[config.mk]
export PLATFORM = asap7
export DESIGN_NAME = sw_seq_loader
export DESIGN_NICKNAME = d
export VERILOG_FILES = /design/src/rtl/sw_seq_loader.sv
export SDC_FILE = /design/constraint.sdc
export NUM_CORES = 1
export LEC_CHECK = 0
export BUFFER_PORTS_ARGS = -buffer_cell BUFx3_ASAP7_75t_R
export CAP_MARGIN = 20
export CORE_MARGIN = 3
export CORE_UTILIZATION = 56
export CORNER = TC
export CTS_CLUSTER_SIZE = 14
export DETAILED_ROUTE_END_ITERATION = 7
export HOLD_SLACK_MARGIN = 10.0
export PLACE_DENSITY = 0.79
export SYNTH_ARGS = -nofsm -noshare
export SYNTH_HDL_FRONTEND = slang
export SYNTH_SLANG_ARGS = --single-unit
[constraint.sdc]
# times in ps, capacitances in fF
create_clock -name clk -period 344 [get_ports clk]
set_input_delay 68.8 -clock clk [delete_from_list [all_inputs] [get_ports clk]]
set_output_delay 68.8 -clock clk [all_outputs]
set_load 5 [all_outputs]
[src/rtl/sw_seq_loader.sv]
// sw_seq_loader: buffers a host query and database sequence of 2-bit symbols,
// streams them to a Smith-Waterman core, issues a start command and captures
// the core's best score.
// Optional feature: define SW_LOADER_PERF_EN to count compute cycles between
// the start command and the result capture (cycle_count); otherwise it is 0.
module sw_seq_loader #(
  parameter int unsigned MAX_LEN = 64
) (
  input  logic        clk,
  input  logic        rst,
  input  logic        in_valid,
  output logic        in_ready,
  input  logic [1:0]  in_base,
  input  logic        in_last,
  output logic [1:0]  Read_en,
  output logic [1:0]  data_readin,
  input  logic        sw_valid,
  input  logic [15:0] max_result,
  output logic [15:0] result,
  output logic        done,
  output logic        err,
  output logic [31:0] cycle_count
);

  localparam int unsigned CW = $clog2(MAX_LEN + 1);
  localparam int unsigned AW = (MAX_LEN > 1) ? $clog2(MAX_LEN) : 1;
  localparam logic [CW-1:0] FULL  = CW'(MAX_LEN);
  localparam logic [CW-1:0] ONE   = CW'(1);
  localparam logic [AW-1:0] ADDR0 = '0;

  localparam logic [1:0] RE_IDLE  = 2'b00;
  localparam logic [1:0] RE_QRY   = 2'b01;
  localparam logic [1:0] RE_DB    = 2'b10;
  localparam logic [1:0] RE_START = 2'b11;

  typedef enum logic [2:0] {
    LOAD_Q,
    LOAD_D,
    STREAM_Q,
    STREAM_D,
    START,
    WAIT
  } state_t;

  state_t        state;
  logic [CW-1:0] qcnt;
  logic [CW-1:0] dcnt;
  logic [CW-1:0] idx;
  logic [1:0]    qbuf [MAX_LEN];
  logic [1:0]    dbuf [MAX_LEN];

  logic accept;
  logic q_full;
  logic d_full;
  logic q_more;
  logic d_more;

  assign accept = in_valid && in_ready;
  assign q_full = (qcnt == FULL);
  assign d_full = (dcnt == FULL);
  assign q_more = (idx < qcnt);
  assign d_more = (idx < dcnt);

  // Symbol storage; beats arriving at a full buffer are dropped.
  always_ff @(posedge clk) begin
    if (accept && (state == LOAD_Q) && !q_full) qbuf[AW'(qcnt)] <= in_base;
    if (accept && (state == LOAD_D) && !d_full) dbuf[AW'(dcnt)] <= in_base;
  end

  // Control FSM with registered handshake and core command outputs.
  // Both counts are at least 1 when streaming starts: the in_last beat is
  // either stored or dropped because the buffer is already full.
  always_ff @(posedge clk) begin
    if (rst) begin
      state       <= LOAD_Q;
      qcnt        <= '0;
      dcnt        <= '0;
      idx         <= '0;
      in_ready    <= 1'b0;
      Read_en     <= RE_IDLE;
      data_readin <= 2'b00;
      result      <= 16'd0;
      done        <= 1'b0;
      err         <= 1'b0;
    end else begin
      done        <= 1'b0;
      in_ready    <= 1'b0;
      Read_en     <= RE_IDLE;
      data_readin <= 2'b00;
      case (state)
        LOAD_Q: begin
          in_ready <= 1'b1;
          if (accept) begin
            if (q_full) err <= 1'b1;
            else        qcnt <= qcnt + ONE;
            if (in_last) state <= LOAD_D;
          end
        end
        LOAD_D: begin
          in_ready <= 1'b1;
          if (accept) begin
            if (d_full) err <= 1'b1;
            else        dcnt <= dcnt + ONE;
            if (in_last) begin
              state       <= STREAM_Q;
              in_ready    <= 1'b0;
              Read_en     <= RE_QRY;
              data_readin <= qbuf[ADDR0];
              idx         <= ONE;
            end
          end
        end
        STREAM_Q: begin
          if (q_more) begin
            Read_en     <= RE_QRY;
            data_readin <= qbuf[AW'(idx)];
            idx         <= idx + ONE;
          end else begin
            state       <= STREAM_D;
            Read_en     <= RE_DB;
            data_readin <= dbuf[ADDR0];
            idx         <= ONE;
          end
        end
        STREAM_D: begin
          if (d_more) begin
            Read_en     <= RE_DB;
            data_readin <= dbuf[AW'(idx)];
            idx         <= idx + ONE;
          end else begin
            state   <= START;
            Read_en <= RE_START;
            idx     <= '0;
          end
        end
        START: begin
          state <= WAIT;
        end
        WAIT: begin
          if (sw_valid) begin
            result   <= max_result;
            done     <= 1'b1;
            qcnt     <= '0;
            dcnt     <= '0;
            in_ready <= 1'b1;
            state    <= LOAD_Q;
          end
        end
        default: begin
          state <= LOAD_Q;
        end
      endcase
    end
  end

`ifdef SW_LOADER_PERF_EN
  logic start_entry;
  assign start_entry = (state == STREAM_D) && !d_more;

  // Compute-cycle counter: cleared entering START, counts WAIT cycles.
  always_ff @(posedge clk) begin
    if (rst)                 cycle_count <= 32'd0;
    else if (start_entry)    cycle_count <= 32'd0;
    else if (state == WAIT)  cycle_count <= cycle_count + 32'd1;
  end
`else
  assign cycle_count = 32'd0;
`endif

endmodule

Word-level counts from Yosys, hierarchy flattened
Memory sizes are Yosys's and may differ from the RTL's. A register that Yosys moved wholly into a read port is not among the register bits.
Index checks and enable logic that the tools add are counted.
{ "word_totals": {"regBits": 47, "ram_bits": 256, "out_inout_bits": 55, "memories": 2} }
{ "op_classes": {"addsub": 3, "magnitude_cmp": 2, "eq_ne": 18, "muxes": 47, "bitwise": 1, "n_reduce_logical": 19} }
{ "memory_table": {"columns": ["memory", "words", "word_bits", "read_ports", "rd_clocked_by_memory_dff", "wr", "line_no", "rtl"], "rows": [
  ["dbuf", 64, 2, 2, 1, 1, "50", "logic [1:0] dbuf [MAX_LEN];"],
  ["qbuf", 64, 2, 2, 1, 1, "49", "logic [1:0] qbuf [MAX_LEN];"]
]} }
{ "op_table": {"columns": ["cell", "n"], "rows": [
  ["7-bit two-way mux", 9],
  ["7-bit one-hot mux with 2 select lines", 2],
  ["6-bit two-way mux", 4],
  ["2-bit inequality test (second input constant)", 11],
  ["7-bit by 1-bit adder with 7-bit output (second input constant)", 3],
  ["3-bit two-way mux", 7],
  ["7-bit one-hot mux with 3 select lines", 1],
  ["3-bit one-hot mux with 6 select lines", 1],
  ["7-bit equality test (second input constant)", 2],
  ["7-bit less-than comparator", 2],
  ["1-bit two-way mux", 14],
  ["2-bit one-hot mux with 3 select lines", 2],
  ["2-bit two-way mux", 5],
  ["4-bit AND reduction", 2],
  ["7-bit AND reduction", 1],
  ["3-bit by 2-bit equality test with 1-bit output (second input constant)", 2],
  ["3-bit equality test (second input constant)", 2],
  ["2-bit nonzero test", 3],
  ["1-bit logical AND", 5],
  ["5-bit AND reduction", 1],
  ["3-bit by 1-bit equality test with 1-bit output (second input constant)", 1],
  ["3-bit logical NOT", 1],
  ["1-bit one-hot mux with 3 select lines", 1],
  ["3-bit AND reduction", 1],
  ["6 further kinds", 7]
]} }

Logic depth before layout (Yosys ltp)
Gate-level depths: netlist of the first run.
{ "depth": {"ltp_word": 5, "ltp_mapped": 11} }

Least setup slack after synthesis of the first run
Ideal clock, no wire load.
{ "synth_timing": {"kind": "register to register", "from": "register state[1]", "to": "register qcnt[6]", "setup_time_ps": 14.9, "t_arrival_ps": 336.2, "required_time_ps": 329.1, "slack_ps": -7.1, "stages_incl_launch_ff": 10, "n_path_buf": 1, "synth_period_minus_slack_ps": 351.1, "path_cell_list": "DFFHQNx1 INVx2 OR3x1 OR2x2 BUFx6f AO21x1 OR5x1 OR3x1 XNOR2x1 AND2x4"} }
{ "synth_between": {"elab_chain_cells": 3, "word_cells_on_any_way": 8, "cone_classes": "4 x eq/ne; 1 x mux; 3 x reduce/logical"} }
{ "synth_rtl": {"columns": ["item", "line_no", "rtl"], "rows": [
  ["start: declaration", "45", "state_t state;"],
  ["start signal: assignment", "75", "state <= LOAD_Q;"],
  ["start signal: assignment", "96", "if (in_last) state <= LOAD_D;"],
  ["start signal: assignment", "105", "state <= STREAM_Q;"],
  ["3-bit equality test / 3-bit logical NOT (equally long branches)", "90", "case (state)"],
  ["2-bit inequality test (no line) / 2-bit nonzero test (equally long branches)", null, null],
  ["4-bit AND reduction (no line)", null, null],
  ["end signal: assignment", "95", "else qcnt <= qcnt + ONE;"],
  ["end: declaration", "46", "logic [CW-1:0] qcnt;"]
]} }
Several ways; a longest one is shown, not always the timed one.
A chain may end at the register's enable or synchronous reset.

==> impl_metrics.json, run 1 <==
{
  "status": "finished with violations",
  "violations": "negative setup slack",
  "worstSetupPathType": "reg -> reg",
  "die_w_um": 26.1,
  "fillers": 1973,
  "yosysSeqAreaShare_pct": 39.9,
  "dr_total_vias": 16400,
  "synth_warnings": 1,
  "drt_first_pass_iters": 4,
  "synth_seq_cells": 309,
  "cp-end-kind": "flip-flop",
  "wl_um": 5070,
  "rr_worst_depth": 8,
  "diodes": 0,
  "ys.flop_type": "DFFHQNx1",
  "cts_made_buffers": 37,
  "rsz0062_at_grt": "true",
  "fin_skew_ps": 8.43,
  "fmax_mhz": 2720,
  "grt_pass1_vias": 14700,
  "path_clk_slew_ps": 17,
  "crit_arrival_ps": 456,
  "synthDistinctLibCells": 41,
  "grt_pass1_wl_um": 7640,
  "wl_per_cell_um": 2.41,
  "drv_cap": 0,
  "worstHoldStart": "rst",
  "area_growth_syn_to_layout_pct": 8.65,
  "total_power_mw": 2.15,
  "cts_htree_levels": 2,
  "drt_iter0_markers": 393,
  "gp_congestion": 0.580,
  "cts_num_sinks": 309,
  "place_ws_ps": 0.00411,
  "startpoint_type": "flip-flop",
  "overflow": 0,
  "finalHoldViolations": 0,
  "vias_per_cell": 7.78,
  "worstPathMaxFanout": 46,
  "grt_max_degree": 56,
  "port_buffers": 45,
  "reg2reg_to": "data_readin[0]",
  "power_density_mw_per_mm2": 8750,
  "fin_crit_ps": 368,
  "fin_crit_sh_pct": 107,
  "die_height_um": 26.1,
  "drc_errors": 0,
  "r2r_slack_ps": -24,
  "seq_area_um2": 90.2,
  "final_layout_size_suffix_gt1_share_pct": 28.0,
  "core_um2": 395,
  "synth_area_per_cell_um2": 0.121,
  "fp-row-count": 73,
  "worstMarginPinSlew_ps": 150,
  "ios": 78,
  "initial_core_util_pct": 57.3,
  "syn_area_um2": 226,
  "maxSlewHeadroom_pct": 53.2,
  "irDropWorstVdd_mv": 3.08,
  "nets": 1953,
  "hold_ws_ps": 16.4,
  "tritoncts": "built",
  "setup_viol": 2,
  "hpwl_um": 3460,
  "slew_viol_final": 0,
  "setup_ws_ps": -24.2,
  "leakagePower_nw": 254,
  "synthArstFlopShare_pct": 0,
  "synth_cells": 1864,
  "hold_path_end": "err",
  "holdPathStages": 3,
  "drt.antenna.violating_nets": 0,
  "clock_path_buffers": 3,
  "clk_latency_ps": 98,
  "tns_ps": -37.1,
  "grtUsageTotal_pct": 8.55,
  "die-area_um2": 681,
  "multi_input_area_um2": 116,
  "min_path_type": "in -> reg",
  "cp.required_ps": 431,
  "clockRootBuffer": "BUFx4"
}
[sequential cells by signal, indices dropped and copies added, names as in the netlist, 3 cells and up, named ones only]
register,flops
state,3
dbuf,128
idx,7
result,16
qbuf,128
dcnt,7
qcnt,7
[cell usage after synthesis (4+ instances only)]
library cell / n / area [µm²]
DFFHQNx1: 309 / 90.1
NAND2x1: 304 / 26.6
AO21x1: 210 / 18.4
INVx1: 170 / 7.44
NOR2x1: 163 / 14.3
BUFx2: 146 / 10.6
OA211x2: 139 / 16.2
AND3x1: 97 / 8.49
OA21x2: 96 / 9.80
OR3x1: 46 / 4.02
AND2x2: 45 / 3.94
OR5x1: 19 / 2.22
AOI21x1: 15 / 1.75
BUFx3: 12 / 1.05
OR2x2: 12 / 1.05
AND4x1: 9 / 0.919
OAI21x1: 8 / 0.933
OR4x1: 8 / 0.816
INVx2: 6 / 0.350
AO22x1: 5 / 0.656
AOI22x1: 5 / 0.729
AO221x1: 4 / 0.583
AO32x1: 4 / 0.467
BUFx6f: 4 / 0.583
[routing by layer]
layer / vias up / share of wire (%) / wire [µm] / GRT usage [%]
M1: 6298 / - / - / -
M2: 8725 / 35 / 1760 / 19.5
M3: 1211 / 48 / 2420 / 17.2
M4: 117 / 16 / 786 / 3.46
M5: 2 / 2.1 / 107 / 1.33
M6: 0 / 0 / 0 / 0
M7: - / 0 / 0 / 0
[worst max-delay path, cell delays in order, from the launching register on]
cell	delay (ps)
DFFHQNx3	72
BUFx12f	28
BUFx16f	26
OA211x2	52
OR5x1	52
AND3x1	21
OR3x1	29
AO32x1	29
AO21x1	22
[cells in the final DEF, fill, tap and decap left out, drive strengths merged]
| cell type | n |
|---|---|
| AND2 | 47 |
| AND3 | 98 |
| AND4 | 9 |
| AND5 | 2 |
| AO21 | 210 |
| AO22 | 5 |
| AO221 | 4 |
| AO31 | 1 |
| AO32 | 4 |
| AO33 | 3 |
| AOI21 | 15 |
| AOI211 | 2 |
| AOI22 | 5 |
| BUF | 224 |
| DFFHQN | 309 |
| INV | 177 |
| NAND2 | 304 |
| NAND3 | 2 |
| NOR2 | 163 |
| OA21 | 96 |
| OA211 | 139 |
| OA22 | 1 |
| OA222 | 1 |
| OA31 | 1 |
| OAI21 | 8 |
| OAI22 | 3 |
| OR2 | 12 |
| OR3 | 47 |
| OR4 | 8 |
| OR5 | 19 |
| TIELO | 32 |
| XNOR2 | 5 |
[metrics by stage]
stage               utilization [%]  instances  instance area [µm²]
detailed placement             58.8       2011                  232
CTS                            61.8       2095                  244
global placement               58.8       2011                  232
global route                   62.2       2102                  246
finish                         62.2       2102                  246
floorplan                         -       1895                  227
[how the worst max path moves through the flow]
stage                                 to  depth (start not counted)  slack, ps      start
after floorplan                  qcnt[6]                          9          2   state[1]
after global placement    data_readin[0]                          9       -0.7  flip-flop
after detailed placement  data_readin[0]                          9      0.004  flip-flop
after CTS                    dbuf[28][1]                          7        0.5   state[1]
after global routing      data_readin[0]                          9        -19  flip-flop
final                     data_readin[0]                          8        -24  flip-flop
[power by group]
part / total, mW / internal, mW / switching, mW
sequential: 1.11 / 1.09 / 0.0228
clock: 0.874 / 0.497 / 0.377
combinational: 0.162 / 0.0760 / 0.0855
[kinds of logic (layout without fill, tap and decap cells)]
family	after synthesis	in the layout	synth area share (%)
flip-flops	309	309	39.9
buffers and inverters	340	401	8.96
XOR/XNOR	5	5	0.368
AO/OA/AOI/OAI	498	498	22.8
other	1	32	0.0193
AND/OR/NAND/NOR	711	711	28.0
[repair_timing]
item	CTS	global route
hold buffers	16	0
setup buffers	2	4
endpoints found under the setup margin	2	60
cloned	1	3
hold endpoints to repair	16	0
resized for setup	14	22
pin swaps	0	14
[layout make-up]
cell class	instances	area share [%]
Tap cell	146	1.73
Tie cell	32	0.570
Inverter	177	3.21
Multi-Input combinational cell	1214	47.3
Timing Repair Buffer	159	6.71
Clock buffer	65	3.82
Sequential cell	309	36.7
Note: power is estimated with default switching activity, not from simulation.
==> run 2: changes to the inputs <==
==> constraint.sdc (replaced) <==
# times in ps, capacitances in fF
create_clock -name clk -period 344 [get_ports clk]
set_input_delay 34.4 -clock clk [delete_from_list [all_inputs] [get_ports clk]]
set_output_delay 34.4 -clock clk [all_outputs]
set_load 5 [all_outputs]
==> run 2 against run 1 <==
Net effect: the run still ends with negative setup slack unresolved; clock skew shrank 0.77 ps; maximum frequency up 3.2%; design area up 0.84%; non-clock buffer count rose by 41; sequential share of layout area down 0.30 points; power is 0.64% lower; combinational power is essentially flat; global-route usage is 0.12 points higher; largest cell class unchanged.
==> impl_metrics.json, run 2 (synthesized netlist as in run 1, its figures left out) <==
{
  "die_w_um": 26.1,
  "rr_worst_depth": 7,
  "clkPwrFrac_pct": 40.1,
  "cp.required_ps": 435,
  "worstSetupPathType": "reg -> reg",
  "clock_path_buffers": 3,
  "cp_slowest_stage_delay_ps": 83,
  "cts_made_buffers": 38,
  "core_um2": 395,
  "path_cells": "BUFx10 > OA211x2 > OR5x1 > AND3x1 > OR3x1 > AO32x1 > AO21x1",
  "status": "finished with violations",
  "initial_core_util_pct": 57.3,
  "drt_first_pass_iters": 4,
  "power_density_mw_per_mm2": 8620,
  "design_area_um2": 248,
  "diodes": 0,
  "wl_per_cell_um": 2.37,
  "holdPathStages": 3,
  "maxSlewHeadroom_pct": 29.9,
  "grtUsageTotal_pct": 8.68,
  "irDropWorstVdd_mv": 2.81,
  "gp_congestion": 0.575,
  "tns_ps": -16.0,
  "r2r_slack_ps": -13,
  "final_cell_mix": "305 x DFFHQNx1, 304 x NAND2x1, 210 x AO21x1, 170 x INVx1, 163 x NOR2x1",
  "crit_arrival_ps": 448,
  "power.switching_mw": 0.494,
  "crit_path_top_delay_cell": "DFFHQNx3",
  "combPwrFrac_pct": 7.7,
  "worstHoldStart": "in_base[0]",
  "fin_crit_sh_pct": 104,
  "drt.antenna.violating_nets": 0,
  "final_layout_size_suffix_gt1_share_pct": 29.4,
  "area_growth_syn_to_layout_pct": 9.56,
  "mostFrequentLayoutCell": "DFFHQNx1",
  "wl_um": 5090,
  "reg2reg_to": "data_readin[0]",
  "violations": "negative setup slack",
  "drv_cap": 0,
  "min_path_type": "in -> reg",
  "critical_path_buf_inv_count": 1,
  "hpwl_um": 3440,
  "overflow": 0,
  "drt_iter0_markers": 477,
  "vias_per_cell": 7.65,
  "rsz0062_at_grt": "true",
  "clk_latency_ps": 98,
  "grt_pass1_vias": 14500,
  "hold_path_end": "qbuf[23][0]",
  "port_buffers": 45,
  "p_sw_share_pct": 23.1,
  "slew_viol_final": 0,
  "nets": 1995,
  "setup_viol": 2,
  "worstPathMaxFanout": 37,
  "intPower_mw": 1.64,
  "placed_cell_area_um2": 233,
  "path_clk_slew_ps": 16,
  "worstMarginPinSlew_ps": 224,
  "die_height_um": 26.1,
  "setup_ws_ps": -12.7,
  "cts_htree_levels": 2,
  "cpLargestDelayFamily": "compound AO/OA/AOI/OAI gates",
  "leakagePower_nw": 255,
  "biggestRegsByFlops": "dbuf (128), qbuf (128), result (16)",
  "fin_skew_ps": 7.67,
  "fp-row-count": 73,
  "clockRootBuffer": "BUFx4",
  "grt_max_degree": 129,
  "tritoncts": "built",
  "cts_num_sinks": 309,
  "fmax_mhz": 2800,
  "p_seq_share_pct": 52.2,
  "grt_pass1_wl_um": 7750,
  "startpoint_type": "flip-flop",
  "drc_errors": 0,
  "die-area_um2": 681,
  "dr_total_vias": 16400,
  "ios": 78,
  "finalHoldViolations": 0,
  "cp-end-kind": "flip-flop",
  "fin_crit_ps": 357
}
run 2: area by class of cell:
cell class	count	area [µm²]
Clock buffer	66	8.98
Tie cell	32	1.40
Fill cell	1906	147
Tap cell	146	4.26
Sequential cell	309	90.2
Timing Repair Buffer	200	18.9
Multi-Input combinational cell	1214	116
Inverter	177	7.87
Clock inverter	2	0.423
run 2: power groups by stage:
stage                     combinational, mW  sequential, mW  clock, mW
after floorplan                       0.139            1.14          0
after global placement                0.151            1.15          0
after detailed placement              0.152            1.15          0
after CTS                             0.162            1.12      0.857
after global routing                  0.171            1.11      0.893
final                                 0.165            1.11      0.857
run 2: tightest hold or removal path, cell delays in order:
cell	delay, ps
BUFx3	14
BUFx10	34
AO21x1	36
run 2: stage by stage:
stage | worst slack (ps) | util (%) | power, mW | hold slack [ps] | instances
2_1_floorplan | 1.62 | - | 1.28 | 52.0 | 1895
3_3_place_gp | -1.21 | 59.0 | 1.30 | 53.5 | 2013
3_5_place_dp | 0.303 | 59.0 | 1.30 | 54.0 | 2013
4_1_cts | -3.44 | 62.6 | 2.13 | 10.3 | 2142
5_1_grt | -11.7 | 62.7 | 2.18 | 11.9 | 2146
6_report | -12.7 | 62.7 | 2.14 | 14.3 | 2146
run 2: what timing repair did:
item | 4_1_cts | 5_1_grt
hold endpoints to repair | 52 | 3
setup endpoints to repair | 2 | 58
hold buffers | 59 | 3
cloned | 0 | 0
setup buffers | 2 | 1
pin swaps | 0 | 1
gates resized for setup | 8 | 6
run 2: how the worst max path moves through the flow:
stage,start,depth (start not counted),to,slack (ps)
finish,flip-flop,7,data_readin[0],-13
global route,flip-flop,7,data_readin[0],-12
CTS,flip-flop,9,data_readin[0],-3
detailed placement,flip-flop,9,data_readin[1],0.3
global placement,flip-flop,9,data_readin[1],-1
floorplan,state[1],9,qcnt[6],2
run 2: layer usage:
metal	vias to the layer above	GRT usage (%)	wire (µm)
M7	-	0	0
M6	0	0	0
M5	0	1.55	117
M4	97	3.06	713
M3	1094	17.2	2430
M2	8839	20.2	1830
M1	6386	-	-
==> run 3: changes to the inputs <==
PLACE_DENSITY = 0.89   (was 0.79)
==> run 3 against run 2 <==
Net effect: the run still ends with negative setup slack unresolved; clock power is essentially flat; register-to-register slack lost 4 ps; power grew 0.19%; count of clock-buffer cells in the layout shrank 2; first-iteration DRC count grew 2.1%; sequential share of layout area is essentially flat; cell count shrank 0.56%; sequential cell count is the same; critical endpoint is now data_readin[1].
==> impl_metrics.json, run 3 (synthesized netlist as in run 1, its figures left out) <==
{
  "wl_um": 5030,
  "cts_num_sinks": 309,
  "mostFrequentLayoutCell": "DFFHQNx1",
  "gp_congestion": 0.570,
  "finalHoldViolations": 0,
  "placed_cell_area_um2": 232,
  "clock_path_buffers": 3,
  "port_buffers": 45,
  "startpoint_type": "flip-flop",
  "setup_ws_ps": -16.5,
  "drt.antenna.violating_nets": 0,
  "slew_viol_final": 0,
  "die_w_um": 26.1,
  "worstMarginPinSlew_ps": 164,
  "clockRootBuffer": "BUFx4",
  "hold_ws_ps": 17.1,
  "design_area_um2": 247,
  "irDropWorstVdd_mv": 2.68,
  "status": "finished with violations",
  "diodes": 0,
  "maxSlewHeadroom_pct": 48.8,
  "tritoncts": "built",
  "cts_htree_levels": 2,
  "drv_cap": 0,
  "fmax_mhz": 2770,
  "rsz0062_at_grt": "true",
  "grtUsageTotal_pct": 8.46,
  "worstSetupPathType": "reg -> reg",
  "wl_per_cell_um": 2.36,
  "cts_made_buffers": 37,
  "crit_arrival_ps": 451,
  "hpwl_um": 3400,
  "grt_pass1_wl_um": 7650,
  "final_layout_size_suffix_gt1_share_pct": 29.3,
  "worstPathMaxFanout": 49,
  "drc_errors": 0,
  "power_density_mw_per_mm2": 8650,
  "biggestRegsByFlops": "dbuf (128), qbuf (128), result (16)",
  "fin_crit_sh_pct": 105,
  "overflow": 0,
  "drt_iter0_markers": 487,
  "violations": "negative setup slack",
  "path_clk_slew_ps": 15,
  "area_growth_syn_to_layout_pct": 9.42,
  "clk_latency_ps": 98,
  "initial_core_util_pct": 57.3,
  "die_height_um": 26.1,
  "die-area_um2": 681,
  "min_path_type": "in -> reg",
  "setup_viol": 2,
  "grt_max_degree": 83,
  "grt_pass1_vias": 14900,
  "core_um2": 395,
  "leakagePower_nw": 255,
  "nets": 1984,
  "fin_crit_ps": 361,
  "vias_per_cell": 7.76,
  "drt_first_pass_iters": 4,
  "cp.required_ps": 435,
  "ios": 78,
  "fin_skew_ps": 7.06,
  "final_cell_mix": "305 x DFFHQNx1, 300 x NAND2x1, 210 x AO21x1, 170 x INVx1, 163 x NOR2x1",
  "cp-end-kind": "flip-flop",
  "fp-row-count": 73,
  "dr_total_vias": 16600
}
[run 3: cell count changes in the layout (fill, tap and decap cells not counted), sizes merged]
| cell | change |
|---|---|
| BUF | -12 |
| CKINVDC | -1 |
| INV | +1 |
[run 3: where the power goes]
group	internal (mW)	switching, mW	leakage, nW	total [mW]
combinational	0.0794	0.0876	175	0.167
clock	0.479	0.380	11.8	0.859
sequential	1.09	0.0228	67.7	1.11
[run 3: through the flow]
step / power [mW] / util, % / TNS (ps) / worst slack, ps / instances
after floorplan: 1.28 / - / 0 / 1.62 / 1895
after global placement: 1.30 / 58.7 / -3.57 / -2.24 / 2003
after detailed placement: 1.30 / 58.7 / -7.43 / -3.93 / 2003
after CTS: 2.13 / 62.2 / -3.06 / -3.06 / 2127
after global routing: 2.18 / 62.6 / -27.7 / -14.1 / 2134
final: 2.14 / 62.6 / -27.4 / -16.5 / 2134
[run 3: final cells by class]
| class | count | area (µm²) |
|---|---|---|
| flip-flops and latches | 309 | 90.2 |
| multi-input cells | 1214 | 116 |
| well taps | 146 | 4.26 |
| fillers | 1759 | 147 |
| inverters | 177 | 7.92 |
| clock buffers | 64 | 9.03 |
| tie cells | 32 | 1.40 |
| repair buffers | 190 | 18.4 |
| clock inverters | 2 | 0.146 |
[run 3: metal layers]
| layer | track usage [%] | part of all wire, % | wire (µm) | vias to the layer above |
|---|---|---|---|---|
| M7 | 0 | 0 | 0 | - |
| M2 | 19.1 | 34 | 1690 | 8851 |
| M6 | 0 | 0.020 | 1 | 0 |
| M1 | - | - | - | 6362 |
| M4 | 3.69 | 16 | 807 | 112 |
| M3 | 17.0 | 48 | 2440 | 1227 |
| M5 | 1.20 | 1.8 | 92 | 4 |
[run 3: final timing paths]
check | from | slack (ps) | endpoint | cells after the start
max | flip-flop | -17 | data_readin[1] | 8
min | sw_valid | 17 | state[0] | 5
max reg2reg | flip-flop | -17 | data_readin[1] | 8
min reg2reg | qbuf[7][0] | 65 | qbuf[7][0] | 2
[run 3: critical path, cell delays in order, from the launching register on]
cell,delay [ps]
DFFHQNx3,80
BUFx3,30
BUFx12f,23
OA211x2,46
OR5x1,53
AND3x1,22
OR3x1,29
AO32x1,30
AO21x1,23
[run 3: timing repair]
action	CTS	global route
gates resized for setup	3	26
pin swaps	1	20
gates cloned	0	3
setup endpoints to repair	2	84
hold buffers	57	0
setup buffers	1	4
endpoints found under the hold margin	76	0
